==> config.mk <==
export PLATFORM = asap7
export DESIGN_NAME = pmd901_speed_sched
export DESIGN_NICKNAME = d
export VERILOG_FILES = /design/src/rtl/pmd901_pkg.sv /design/src/rtl/pmd901_tick_gen.sv /design/src/rtl/pmd901_speed_sched.sv
export SDC_FILE = /design/constraint.sdc
export NUM_CORES = 1
export LEC_CHECK = 0
export ABC_AREA = 1
export BUFFER_PORTS_ARGS = -buffer_cell BUFx2_ASAP7_75t_R
export CAP_MARGIN = 20
export CORE_UTILIZATION = 30
export CORNER = WC
export CTS_BUF_LIST = BUFx4_ASAP7_75t_R BUFx8_ASAP7_75t_R BUFx16f_ASAP7_75t_R
export CTS_CLUSTER_DIAMETER = 25
export DETAILED_ROUTE_END_ITERATION = 8
export PLACE_DENSITY = 0.56
export SYNTH_ARGS = -nofsm -noshare
export SYNTH_HDL_FRONTEND = slang
export SYNTH_SLANG_ARGS = --single-unit
==> constraint.sdc <==
# times in ps, capacitances in fF
create_clock -name clk -period 1370 [get_ports clk]
set_input_delay 137 -clock clk [delete_from_list [all_inputs] [get_ports clk]]
set_output_delay 137 -clock clk [all_outputs]
set_load 1 [all_outputs]
==> src/rtl/pmd901_pkg.sv <==
// Shared types and arithmetic helpers for the PMD901 speed scheduler.
package pmd901_pkg;

  typedef enum logic [1:0] {
    PARKED   = 2'd0,
    RUN      = 2'd1,
    STOPPING = 2'd2
  } state_t;

  typedef logic signed [15:0] speed_t;

  // Clamp magnitude to limit, keeping the sign; limit must be positive.
  function automatic speed_t clamp_mag(input speed_t v, input speed_t limit);
    if (v > limit) return limit;
    if (v < -limit) return -limit;
    return v;
  endfunction

  // Move cur one bounded step toward tgt; 17-bit math so the difference never wraps.
  function automatic speed_t ramp_step(input speed_t cur, input speed_t tgt, input speed_t step);
    logic signed [16:0] diff;
    logic signed [16:0] mag;
    logic signed [16:0] lim;
    logic signed [16:0] stp;
    logic signed [16:0] nxt;
    diff = $signed({tgt[15], tgt}) - $signed({cur[15], cur});
    mag  = (diff < 0) ? -diff : diff;
    lim  = $signed({1'b0, step});
    stp  = (mag > lim) ? lim : mag;
    nxt  = (diff < 0) ? $signed({cur[15], cur}) - stp : $signed({cur[15], cur}) + stp;
    return speed_t'(nxt);
  endfunction

endpackage

==> src/rtl/pmd901_tick_gen.sv <==
// Free-running update-period counter; tick is high for the last count of each period.
module pmd901_tick_gen #(
  parameter logic [19:0] UPDATE_PERIOD = 20'd100000
) (
  input  logic clk,
  input  logic rstn,
  output logic tick
);

  logic [19:0] count_reg;

  assign tick = (count_reg == UPDATE_PERIOD - 20'd1);

  always_ff @(posedge clk) begin
    if (!rstn)     count_reg <= '0;
    else if (tick) count_reg <= '0;
    else           count_reg <= count_reg + 20'd1;
  end

endmodule

==> src/rtl/pmd901_speed_sched.sv <==
// Arbitrates safety/host speed setpoints, slews the committed speed at a bounded
// rate per tick, and sequences the driver enable around start/stop.
module pmd901_speed_sched
  import pmd901_pkg::*;
#(
  parameter logic [15:0] RAMP_STEP     = 16'd64,
  parameter logic [19:0] UPDATE_PERIOD = 20'd100000,
  parameter logic [15:0] FAN_LIMIT     = 16'd8192
) (
  input  logic        clk,
  input  logic        rstn,
  input  logic        safe_valid,
  input  logic [15:0] safe_speed,
  output logic        safe_ready,
  input  logic        host_valid,
  input  logic [15:0] host_speed,
  output logic        host_ready,
  input  logic        fault,
  input  logic        fan,
  output logic [15:0] wdata,
  output logic        we,
  output logic        dev_enable,
  output logic [15:0] cur_speed,
  output logic        busy
);

  state_t state_reg, state_next;
  speed_t target_reg, target_next;
  speed_t ramp_next;
  logic   tick;
  logic   at_target;

  pmd901_tick_gen #(.UPDATE_PERIOD(UPDATE_PERIOD)) u_tick (
    .clk  (clk),
    .rstn (rstn),
    .tick (tick)
  );

  // Safety channel has fixed priority; a fault blocks both channels.
  assign safe_ready = rstn & !fault;
  assign host_ready = rstn & !fault & !safe_valid;

  assign at_target  = (cur_speed == target_reg);
  assign ramp_next  = ramp_step(cur_speed, target_reg, RAMP_STEP);
  assign dev_enable = (state_reg != PARKED);
  assign busy       = ((state_reg != PARKED) & !at_target) | (state_reg == STOPPING);

  always_comb begin
    target_next = target_reg;
    if (fault)           target_next = '0;
    else if (safe_valid) target_next = fan ? clamp_mag(safe_speed, FAN_LIMIT) : safe_speed;
    else if (host_valid) target_next = fan ? clamp_mag(host_speed, FAN_LIMIT) : host_speed;
    else if (fan)        target_next = clamp_mag(target_reg, FAN_LIMIT);
  end

  always_comb begin
    state_next = state_reg;
    case (state_reg)
      PARKED:   if (target_reg != '0) state_next = RUN;
      RUN:      if (target_reg == '0) state_next = STOPPING;
      STOPPING: begin
        if (target_reg != '0)     state_next = RUN;
        else if (cur_speed == '0) state_next = PARKED;
      end
      default:  state_next = PARKED;
    endcase
  end

  always_ff @(posedge clk) begin
    if (!rstn) state_reg <= PARKED;
    else       state_reg <= state_next;
  end

  // Ramping is held off while parked so the first write lands on a tick after entry to RUN.
  always_ff @(posedge clk) begin
    if (!rstn) begin
      target_reg <= '0;
      cur_speed  <= '0;
      wdata      <= '0;
      we         <= 1'b0;
    end else begin
      target_reg <= target_next;
      we         <= 1'b0;
      if (tick && (state_reg != PARKED) && !at_target) begin
        cur_speed <= ramp_next;
        wdata     <= ramp_next;
        we        <= 1'b1;
      end
    end
  end

endmodule

## After elaboration in Yosys (flattened, before gate mapping)

Cells that the tools add are included.
W data, S select, Z words.

- Register bits: 55
- Bits of input ports: 38

- $add $sub $neg: 5
- $lt $le $gt $ge: 8
- Equality and inequality tests: 7
- Mux-type cells: 53
- Bitwise operators: 5
- Reduce and logical (&&, ||, !) cells: 16

Operator list:

| kind | count |
|---|---|
| $mux W16 | 19 |
| $gt A16 B15 Y1 const B | 3 |
| $lt A16 B14 Y1 const B | 3 |
| $logic_not A16 Y1 | 2 |
| $mux W1 | 28 |
| $add A20 B1 Y20 const B | 1 |
| $eq A20 B17 Y1 const B | 1 |
| $gt A17 B8 Y1 const B | 1 |
| $lt A17 B1 Y1 const B | 1 |
| $mux W17 | 1 |
| $neg A17 Y17 | 1 |
| $sub A16 B16 Y17 | 1 |
| $add A16 B16 Y16 | 1 |
| $eq A16 B16 Y1 | 1 |
| $reduce_bool A16 Y1 | 1 |
| $sub A16 B16 Y16 | 1 |
| $mux W2 | 4 |
| $pmux W2 S3 | 1 |
| $ne A2 B2 Y1 const B | 2 |
| $reduce_bool A4 Y1 | 1 |
| $reduce_or A2 Y1 | 2 |
| $and A1 B1 Y1 | 3 |
| $logic_not A1 Y1 | 3 |
| $ne A3 B1 Y1 const B | 1 |
| 10 further kinds | 11 |

## Depth between registers and ports, before layout

Gate-level depths: netlist (run 1).

- Depth in word-level cells: 16
- Depth in mapped cells: 35
- Depth with buffers taken out: 33

## Cells and area by module

A second synthesis (run 1) with hierarchy kept.

- Cells, all modules: 779
- Area total of the unflattened synthesis: 88.632 sq um

By module, submodules not included:

| module | times used | cells each | area each (sq um) | sequential area each (sq um) |
|---|---|---|---|---|
| pmd901_speed_sched | 1 | 626 | 67.870 | 10.206 |
| pmd901_tick_gen | 1 | 153 | 20.762 | 5.832 |

## Least setup slack after synthesis (run 1)

OpenSTA, ideal clock, no wires.

- Path kind: register -> register
- Start point: register cur_speed[3]
- End point: register cur_speed[12]
- Data arrival time: 1,178.0 ps
- Data required time: 1,340.0 ps
- Path slack: 162.0 ps
- Stages on the path, launching flop included: 30
- Path buffers: 3
- Clock period less this slack: 1,208.0 ps
- Cells stage by stage: DFFHQNx1 -> BUFx6f -> XOR2x2 -> NOR2x2 -> NAND2x1 -> OAI21x1 -> AOI21x1 -> NOR2x1 -> OR3x1 -> AO22x1 -> FAx1 -> BUFx2 -> NAND2x1 -> XNOR2x2 -> OR3x1 -> AOI211x1 -> NAND2x2 -> INVx1 -> OA211x2 -> BUFx2 -> FAx1 -> INVx1 -> FAx1 -> AOI21x1 -> AOI21x1 -> AND2x2 -> AOI21x1 -> OAI21x1 -> AOI21x1 -> AOI21x1

- Cells in the longest elaborated chain, start to end: 7

RTL lines:

| item | RTL line | source |
|---|---|---|
| start: declaration | pmd901_speed_sched.sv:23 | `output logic [15:0] cur_speed,` |
| start signal: assignment | pmd901_speed_sched.sv:85 | `cur_speed <= ramp_next;` |
| $sub A16 B16 Y17 | pmd901_pkg.sv:26 | `diff = $signed({tgt[15], tgt}) - $signed({cur[15], cur});` |
| $neg A17 Y17 / $lt A17 B1 Y1 (equally long branches) | pmd901_pkg.sv:27, pmd901_pkg.sv:30 |  |
| $mux W17 | pmd901_pkg.sv:27 | `mag = (diff < 0) ? -diff : diff;` |
| $gt A17 B8 Y1 | pmd901_pkg.sv:29 | `stp = (mag > lim) ? lim : mag;` |
| $mux W16 | pmd901_pkg.sv:29 |  |
| $add A16 B16 Y16 / $sub A16 B16 Y16 (equally long branches) | pmd901_pkg.sv:30 | `nxt = (diff < 0) ? $signed({cur[15], cur}) - stp : $signed({cur[15], cur}) + stp;` |
| $mux W16 | pmd901_pkg.sv:30 |  |

Parallel ways exist; a longest one is shown, timed or not.
A chain may end at the register's enable or synchronous reset.

## Final worst setup path (run 1)

- Start point: register cur_speed[5]
- End point: register cur_speed[12]

The elaborated chain is that of the path after synthesis.

==> flow_metrics.py, run 1 <==
metrics = {
    "synthesis": {
        "ys_ff_latch": 55,
        "synth_nets": 812,
        "synth_area_sq_um": 82.1,
        "ys_warn_count": 1,
        "synth_top_area_frac": 0.195,
        "netlist_instances": 770,
        "synthDistinctLibCells": 39,
        "syn_avg_cell_area_sq_um": 0.107,
        "synthTopCellsByArea": "DFFHQNx1, NAND2x1, NOR2x1",
        "synth_top_cell_by_area": "DFFHQNx1",
        "async_flop_share": 0,
        "synthFlopType": "DFFHQNx1",
        "ys_seq_area_frac": 0.195,
    },
    "sta": {
        "setup_viol": 0,
        "clock.fmax_mhz": 786,
        "relSlewSlack": 0.266,
        "final.min_clock_period_ps": 1272,
        "tns_ps": 0,
        "tightest_slew_ps": 235,
        "fin_worst_skew_ps": 8.07,
        "final_hold_viol_count": 0,
        "drv_slew": 0,
        "fin_hold_ws_ps": 94.5,
        "rsz0062_at_grt": "no",
        "fin_crit_sh": 0.928,
    },
    "critical_path": {
        "worst_setup_path_start_kind": "register",
        "cp_slowest_cell": "DFFHQNx1",
        "crit_type": "register to register",
        "required_ps": 1440,
        "crit_path_frequent_cell": "AOI21x1",
        "cp_max_fo": 11,
        "path_delay_family": "compound AO/OA/AOI/OAI gates",
        "crit_buf_inv": 3,
        "end_kind": "register",
        "critPathMaxStageDelay_ps": 131,
        "critPathArrivalTime_ps": 1341,
    },
    "worst_hold_path": {
        "hp-class": "input port to register",
    },
    "clock_tree": {
        "postCtsSetupBuffers": 0,
        "cts_sinks": 55,
        "post_cts_resized": 0,
        "hold_buffers": 0,
        "cts_buffers": 5,
        "htree_levels": 2,
        "clock_path_buffers": 2,
        "root_buffer": "BUFx4",
        "cts_tree": "done",
        "clkLatencyLatePin_ps": 92,
        "clk_pin_slew_worst_paths_ps": 53,
    },
    "pwr": {
        "pwr-share-clk": 0.212,
        "ir_drop_mv": 0.421,
        "switching_power_mw": 0.0439,
        "netSwitchingFraction": 0.383,
        "power.internal_mw": 0.0695,
        "comb_power_share": 0.445,
        "leakage_nw": 1140,
        "p_per_area_mw_per_mm2": 1290,
        "pwr-share-seq": 0.343,
    },
    "die": {
        "initial_core_util": 0.308,
        "core-area_sq_um": 267,
        "die_h_microns": 18.5,
        "die_x_microns": 18.5,
        "rows": 60,
        "ios": 75,
        "dieArea_sq_um": 344,
    },
    "route": {
        "drcViolationCount": 0,
        "vias": 6054,
        "drtAntennaViolNets": 0,
        "drtPass1Iterations": 3,
        "drtIter0Drc": 105,
        "wl_microns": 1790,
        "via_per_inst": 6.54,
        "routedWlPerCell_microns": 1.93,
    },
    "global_routing": {
        "grt_max_degree": 20,
        "grt_pass1_vias": 5655,
        "grt_overflow": 0,
        "gr-usage-all-layers": 0.0636,
        "grt_pass1_wl_microns": 2840,
    },
    "final_layout": {
        "final_cell_mix": "INVx1, NAND2x1, BUFx2",
        "n_antenna_cell": 0,
        "fin_nets": 847,
        "layout_commonest_cell": "INVx1",
        "syn_to_final_growth_pct": 8.03,
        "largest_reg_flops": 20,
        "final_layout_size_suffix_gt1_frac": 0.275,
    },
    "place": {
        "gp_congestion": 0.579,
        "hpwl_microns": 1530,
        "io_buffers": 74,
    },
    "flow_run": {
        "maxCapViolCount": 0,
    },
    "outcome": {
        "outcome": "finished clean",
    },
}
[power groups by stage]
stage                     registers [mW]  logic (mW)  clock network [mW]
after global routing              0.0394      0.0537              0.0258
final                             0.0393      0.0510              0.0242
after CTS                         0.0393      0.0511              0.0249
after global placement            0.0410      0.0511                   0
after floorplan                   0.0408      0.0452                   0
after detailed placement          0.0410      0.0510                   0
[synth_stat cells, types with 3 or more instances]
| library cell | instances |
|---|---|
| NAND3x1 | 13 |
| OA21x2 | 28 |
| AO21x1 | 39 |
| XNOR2x2 | 7 |
| NOR2x1 | 75 |
| AOI21x1 | 47 |
| NOR3x1 | 5 |
| OAI21x1 | 30 |
| NAND2x1 | 85 |
| DFFHQNx1 | 55 |
| OR4x1 | 3 |
| INVx2 | 4 |
| XOR2x2 | 37 |
| NOR2x2 | 5 |
| INVx1 | 128 |
| BUFx2 | 43 |
| AND3x1 | 53 |
| OA211x2 | 16 |
| FAx1 | 4 |
| OR3x1 | 22 |
| AND2x2 | 26 |
| AND4x1 | 10 |
| OR2x2 | 5 |
| AND5x1 | 3 |
| BUFx3 | 6 |
| MAJx2 | 3 |
[through the flow]
step	total power, mW	utilization	std cells	worst slack [ps]	instance area, sq um
CTS	0.115	0.332	926	92.5	88.7
finish	0.115	0.332	926	98.4	88.7
global route	0.119	0.332	926	31.4	88.7
global placement	0.0921	0.328	918	121	87.4
detailed placement	0.0920	0.328	918	103	87.4
floorplan	0.0860	-	770	162	82.1
[final timing paths]
kind                                                startpoint                        endpoint  slack, ps  cells past startpoint
worst max-delay path                 cur_speed[5]$_SDFFE_PN0P_      cur_speed[12]$_SDFFE_PN0P_         98                     28
worst min-delay path                            host_speed[10]     target_reg[10]$_SDFFE_PP0P_         94                      4
worst max register to register       cur_speed[5]$_SDFFE_PN0P_      cur_speed[12]$_SDFFE_PN0P_         98                     28
worst min register to register  u_tick.count_reg[1]$_SDFF_PP0_  u_tick.count_reg[1]$_SDFF_PP0_         97                      2
[worst register-to-register path: cells and delay by family (launching register included)]
kind / cells / stage delay (ps)
adders and majority gates: 3 / 146
xor gates and xnor gates: 2 / 120
DFF: 1 / 131
buffers and inverters: 3 / 148
and+or+nand+nor: 6 / 243
AOI/OAI and AO/OA: 14 / 465
[final cells by class]
type | count | area, sq um
fill | 1331 | 178
tap | 120 | 3.50
clock buffer | 6 | 0.831
multi-input combinational | 531 | 56.2
clock inverter | 2 | 0.423
timing repair buffer | 79 | 5.76
sequential | 55 | 16.0
inverter | 133 | 5.90
[cells by family (layout without fill, tap and decap cells)]
logic type                 Yosys count  after routing  share of synthesized area
xor gates and xnor gates            47             47                     0.0924
adders and majority gates            7              7                     0.0147
DFF                                 55             55                      0.195
buffers and inverters              184            220                      0.120
AOI/OAI and AO/OA                  168            168                      0.223
and+or+nand+nor                    309            309                      0.354
[layer usage]
metal  global-route usage  wire length [microns]  part of all wire  vias up
M4                 0.0161                    123             0.069       45
M2                  0.152                    766              0.43     3238
M5                 0.0137                     43             0.024        0
M7                      0                      0                 0        -
M3                  0.127                    856              0.48      256
M1                      -                      -                 -     2515
M6                      0                      0                 0        0
Note: power is estimated with default switching activity, not from simulation.
==> run 2: changes to the inputs <==
--- a/config.mk
+++ b/config.mk
@@ -13,7 +13,9 @@
 export CTS_BUF_LIST = BUFx4_ASAP7_75t_R BUFx8_ASAP7_75t_R BUFx16f_ASAP7_75t_R
 export CTS_CLUSTER_DIAMETER = 25
 export DETAILED_ROUTE_END_ITERATION = 8
-export PLACE_DENSITY = 0.56
+export PLACE_DENSITY = 0.55
 export SYNTH_ARGS = -nofsm -noshare
 export SYNTH_HDL_FRONTEND = slang
+export SYNTH_HIERARCHICAL = 1
+export SYNTH_MINIMUM_KEEP_SIZE = 0
 export SYNTH_SLANG_ARGS = --single-unit
==> run 2 against run 1 <==
Effect of this change: worst setup slack improved by 36 ps; clock power shrank 9.1%; largest cell class unchanged; global-route usage is essentially flat; cell area is 6.9% higher; largest power group unchanged; clock-buffer cell count is 1 lower.
==> flow_metrics.py, run 2 <==
metrics = {
    "worst_hold_path": {
        "min_delay_path_depth": 4,
        "min_from": "safe_speed[1]",
        "hp-class": "input port to register",
    },
    "die": {
        "die_x_microns": 19.2,
        "dieArea_sq_um": 368,
        "core-area_sq_um": 291,
        "rows": 63,
        "ios": 75,
        "die_h_microns": 19.2,
        "initial_core_util": 0.304,
    },
    "final_layout": {
        "largest_reg_flops": 20,
        "n_antenna_cell": 0,
        "instances_no_fill": 941,
        "final_layout_size_suffix_gt1_frac": 0.320,
        "syn_to_final_growth_pct": 6.97,
        "final_cell_mix": "INVx1, BUFx2, NOR2x1",
        "fill_cells": 1459,
        "fin_nets": 854,
        "layout_commonest_cell": "INVx1",
    },
    "global_routing": {
        "grt_pass1_wl_microns": 3010,
        "grt_pass1_vias": 5847,
        "gr-usage-all-layers": 0.0637,
        "grt_max_degree": 21,
        "grt_overflow": 0,
    },
    "critical_path": {
        "crit_path_start": "cur_speed[2]$_SDFFE_PN0P_",
        "crit_type": "register to register",
        "required_ps": 1442,
        "worst_setup_path_start_kind": "register",
        "r2r_cells": 28,
        "cp_slowest_cell": "DFFHQNx1",
        "critPathArrivalTime_ps": 1307,
        "crit_path_frequent_cell": "AOI21x1",
        "end_kind": "register",
        "critPathMaxStageDelay_ps": 145,
        "cp_max_fo": 10,
        "rr_startpoint": "cur_speed[2]$_SDFFE_PN0P_",
    },
    "sta": {
        "clock.fmax_mhz": 809,
        "relSlewSlack": 0.247,
        "tightest_slew_ps": 241,
        "fin_crit_sh": 0.902,
        "final_hold_viol_count": 0,
        "drv_slew": 0,
        "worst_slack_ps": 134,
        "final.min_clock_period_ps": 1236,
        "fin_hold_ws_ps": 92.1,
        "fin_worst_skew_ps": 10.3,
        "rsz0062_at_grt": "no",
        "tns_ps": 0,
        "setup_viol": 0,
    },
    "synthesis": {
        "synth_adder_area_share": 0.00461,
        "synth_nets": 819,
        "synth_top_cell_by_area": "DFFHQNx1",
        "synth_comb_area_leader": "simple AND/OR/NAND/NOR gates",
        "ys_warn_count": 33,
        "synthTopCellsByArea": "DFFHQNx1, XOR2x2, AOI21x1",
        "syn_avg_cell_area_sq_um": 0.114,
        "async_flop_share": 0,
        "synth_area_sq_um": 88.6,
        "synthXorXnorAreaFrac": 0.116,
        "ys_ff_latch": 55,
        "synthFlopType": "DFFHQNx1",
        "netlist_instances": 779,
        "synthDistinctLibCells": 35,
        "synth_compound_area_frac": 0.223,
        "ys_seq_area_frac": 0.181,
        "synth_top_area_frac": 0.181,
        "yosysMostFrequentCell": "INVx1",
        "synth_common_cells": "INVx1, NOR2x1, NAND2x1, AOI21x1, DFFHQNx1",
        "synth-simple-area-share": 0.367,
    },
    "clock_tree": {
        "cts_buffers": 5,
        "clkLatencyLatePin_ps": 94,
        "cts_sinks": 55,
        "hold_buffers": 0,
        "post_cts_resized": 0,
        "clock_path_buffers": 2,
        "htree_levels": 2,
        "clk_pin_slew_worst_paths_ps": 59,
        "cts_tree": "done",
        "postCtsSetupBuffers": 0,
        "root_buffer": "BUFx4",
    },
    "pwr": {
        "leakage_nw": 1200,
        "p_per_area_mw_per_mm2": 1280,
        "total_power_mw": 0.121,
        "ir_drop_mv": 0.583,
    },
    "route": {
        "drcViolationCount": 0,
        "drtAntennaViolNets": 0,
        "wl_microns": 1890,
        "via_per_inst": 6.53,
        "drtPass1Iterations": 3,
        "drtIter0Drc": 47,
        "vias": 6144,
        "routedWlPerCell_microns": 2.01,
    },
    "place": {
        "hpwl_microns": 1600,
        "io_buffers": 74,
        "place_inst": 933,
        "place_ws_ps": 147,
        "gp_congestion": 0.571,
    },
    "flow_run": {
        "maxCapViolCount": 0,
    },
    "outcome": {
        "outcome": "finished clean",
    },
}
## run 2: worst paths after layout
| path | endpoint | slack (ps) |
|---|---|---|
| setup reg to reg | cur_speed[9]$_SDFFE_PN0P_ | 134 |
| hold reg to reg | state_reg[0]$_SDFFE_PN0P_ | 109 |
| hold / removal | target_reg[1]$_SDFFE_PP0P_ | 92 |
| setup / recovery | cur_speed[9]$_SDFFE_PN0P_ | 134 |
## run 2: worst max-delay path: cells and delay by family (launching register included)
kind,cells,cell delay [ps]
fa+ha+maj,2,124
buf+inv,4,186
flops,1,145
simple gates,10,353
xor+xnor,2,96
compound gates,10,304
## run 2: power by group
part | switching (mW) | internal, mW | leakage (nW)
Combinational | 0.0337 | 0.0254 | 1050
Clock | 0.0151 | 0.00691 | 15.1
Sequential | 0.000934 | 0.0382 | 141
Total | 0.0497 | 0.0705 | 1200
## run 2: cell families (layout without fill, tap and decap cells)
| kind of cell | after synthesis | in the layout |
|---|---|---|
| and+or+nand+nor | 320 | 320 |
| AOI/OAI and AO/OA | 177 | 177 |
| buffers and inverters | 161 | 197 |
| xor gates and xnor gates | 64 | 64 |
| DFF | 55 | 55 |
| adders and majority gates | 2 | 2 |
## run 2: final cells by class
| type | instances | area, sq um | share of cell area |
|---|---|---|---|
| multi-input combinational | 563 | 63.0 | 0.664 |
| timing repair buffer | 80 | 5.83 | 0.0615 |
| clock inverter | 3 | 0.816 | 0.00861 |
| clock buffer | 5 | 0.510 | 0.00538 |
| tap | 126 | 3.67 | 0.0388 |
| sequential | 55 | 16.0 | 0.169 |
| inverter | 109 | 4.94 | 0.0521 |
## run 2: per-stage QoR
step,utilization,cell area (sq um)
finish,0.326,94.8
CTS,0.326,94.8
detailed placement,0.321,93.5
floorplan,-,88.6
global placement,0.321,93.5
global route,0.326,94.8
## run 2: layer usage
| metal | share of wire | track usage | wire length, microns | vias up |
|---|---|---|---|---|
| M7 | 0 | 0 | 0 | - |
| M6 | 0 | 0 | 0 | 0 |
| M5 | 0.027 | 0.0144 | 51 | 0 |
| M4 | 0.060 | 0.0174 | 113 | 53 |
| M3 | 0.49 | 0.128 | 918 | 204 |
| M2 | 0.43 | 0.149 | 802 | 3336 |
| M1 | - | - | - | 2551 |
==> run 3: changes to the inputs <==
--- a/config.mk
+++ b/config.mk
@@ -8,12 +8,12 @@
 export ABC_AREA = 1
 export BUFFER_PORTS_ARGS = -buffer_cell BUFx2_ASAP7_75t_R
 export CAP_MARGIN = 20
-export CORE_UTILIZATION = 30
+export CORE_UTILIZATION = 40
 export CORNER = WC
 export CTS_BUF_LIST = BUFx4_ASAP7_75t_R BUFx8_ASAP7_75t_R BUFx16f_ASAP7_75t_R
 export CTS_CLUSTER_DIAMETER = 25
 export DETAILED_ROUTE_END_ITERATION = 8
-export PLACE_DENSITY = 0.55
+export PLACE_DENSITY = 0.67
 export SYNTH_ARGS = -nofsm -noshare
 export SYNTH_HDL_FRONTEND = slang
 export SYNTH_HIERARCHICAL = 1
==> constraint.sdc (replaced) <==
# times in ps, capacitances in fF
create_clock -name clk -period 1400 [get_ports clk]
set_input_delay 140 -clock clk [delete_from_list [all_inputs] [get_ports clk]]
set_output_delay 140 -clock clk [all_outputs]
set_load 1 [all_outputs]
==> run 3 against run 2 <==
Effect of this change: die area down 23%; global-route usage increased by 1.1 points; critical path depth unchanged; clock skew down 1.5 ps; critical endpoint unchanged; final cell count fell by 2.0%; combinational power down 3%; sequential cell count unchanged; sequential power shrank 2%.
==> flow_metrics.py, run 3 (synthesis gave the netlist of run 2 again) <==
metrics = {
    "pwr": {
        "ir_drop_mv": 0.487,
        "p_per_area_mw_per_mm2": 1250,
        "leakage_nw": 1200,
    },
    "sta": {
        "drv_slew": 0,
        "fin_worst_skew_ps": 8.78,
        "final.min_clock_period_ps": 1214,
        "setup_viol": 0,
        "final_hold_viol_count": 0,
        "relSlewSlack": 0.260,
        "clock.fmax_mhz": 824,
        "tightest_slew_ps": 237,
        "tns_ps": 0,
        "fin_crit_sh": 0.867,
        "rsz0062_at_grt": "no",
        "worst_slack_ps": 186,
    },
    "clock_tree": {
        "clk_pin_slew_worst_paths_ps": 51,
        "cts_buffers": 5,
        "htree_levels": 2,
        "cts_sinks": 55,
        "clock_path_buffers": 2,
        "hold_buffers": 0,
        "root_buffer": "BUFx4",
        "postCtsSetupBuffers": 0,
        "cts_tree": "done",
        "clkLatencyLatePin_ps": 92,
        "post_cts_resized": 0,
    },
    "critical_path": {
        "crit_path_frequent_cell": "AOI21x1",
        "critPathArrivalTime_ps": 1287,
        "crit_type": "register to register",
        "end_kind": "register",
        "worst_setup_path_start_kind": "register",
        "cp_max_fo": 10,
        "cp_slowest_cell": "DFFHQNx1",
        "critPathMaxStageDelay_ps": 144,
        "required_ps": 1474,
    },
    "route": {
        "routedWlPerCell_microns": 1.85,
        "drtAntennaViolNets": 0,
        "via_per_inst": 6.54,
        "drtIter0Drc": 114,
        "drcViolationCount": 0,
        "drtPass1Iterations": 4,
        "wl_microns": 1710,
        "vias": 6031,
    },
    "outcome": {
        "outcome": "finished clean",
    },
    "final_layout": {
        "layout_commonest_cell": "INVx1",
        "instances_no_fill": 922,
        "final_layout_size_suffix_gt1_frac": 0.319,
        "syn_to_final_growth_pct": 6.00,
        "final_cell_mix": "INVx1, NOR2x1, BUFx2",
        "largest_reg_flops": 20,
        "fin_nets": 853,
        "n_antenna_cell": 0,
        "finalCoreUtilization": 0.434,
    },
    "die": {
        "rows": 54,
        "core-area_sq_um": 217,
        "die_x_microns": 16.9,
        "initial_core_util": 0.409,
        "die_h_microns": 16.9,
        "ios": 75,
        "dieArea_sq_um": 285,
    },
    "global_routing": {
        "grt_overflow": 0,
        "gr-usage-all-layers": 0.0746,
        "grt_pass1_vias": 5726,
        "grt_pass1_wl_microns": 2770,
        "grt_max_degree": 21,
    },
    "place": {
        "io_buffers": 74,
        "place_inst": 914,
        "hpwl_microns": 1440,
        "place_ws_ps": 183,
        "gp_congestion": 0.582,
    },
    "worst_hold_path": {
        "hp-class": "input port to register",
    },
    "flow_run": {
        "maxCapViolCount": 0,
    },
}
-- run 3: cell count changes in the layout (fill, tap and decap cells not counted), sizes merged --
cell and delta:
BUF -1, CKINVDC -1, INV +1
-- run 3: metrics by stage --
step / power [mW] / cell area [sq um] / hold WS (ps)
floorplan: 0.0928 / 88.6 / 102
global placement: 0.0984 / 92.9 / 112
detailed placement: 0.0986 / 92.9 / 112
CTS: 0.118 / 94.0 / 94.7
global route: 0.122 / 94.0 / 91.6
finish: 0.117 / 94.0 / 98.3
-- run 3: final timing paths --
| path | from | endpoint | slack, ps | depth (start not counted) |
|---|---|---|---|---|
| max | cur_speed[2]$_SDFFE_PN0P_ | cur_speed[9]$_SDFFE_PN0P_ | 186 | 28 |
| min | safe_speed[9] | target_reg[9]$_SDFFE_PP0P_ | 98 | 4 |
| max reg2reg | cur_speed[2]$_SDFFE_PN0P_ | cur_speed[9]$_SDFFE_PN0P_ | 186 | 28 |
| min reg2reg | state_reg[0]$_SDFFE_PN0P_ | state_reg[0]$_SDFFE_PN0P_ | 113 | 2 |
-- run 3: final cells by class --
class / count / area, sq um
fillers: 1187 / 123
multi-input cells: 563 / 63.0
flip-flops and latches: 55 / 16.0
repair buffers: 79 / 5.76
inverters: 109 / 4.94
well taps: 108 / 3.15
clock inverters: 3 / 0.554
clock buffers: 5 / 0.510
-- run 3: layer usage --
layer	share of wire	wire [microns]	track usage	up-vias
M6	0	0	0	0
M4	0.066	113	0.0204	42
M1	-	-	-	2547
M2	0.43	731	0.181	3227
M7	0	0	0	-
M5	0.015	25	0.0110	0
M3	0.49	837	0.149	215
-- run 3: worst max-delay path: cells and delay by family, from the launching register on --
kind | cells | cell delay (ps)
buffers and inverters | 4 | 186
DFF | 1 | 144
adders and majority gates | 2 | 122
and+or+nand+nor | 10 | 348
AOI/OAI and AO/OA | 10 | 295
xor gates and xnor gates | 2 | 95
-- run 3: where the power goes --
group          internal (mW)  total [mW]  leakage, nW  switching (mW)
logic                 0.0248      0.0584         1050          0.0325
clock network        0.00665      0.0207         15.3          0.0140
registers             0.0374      0.0384          141        0.000899
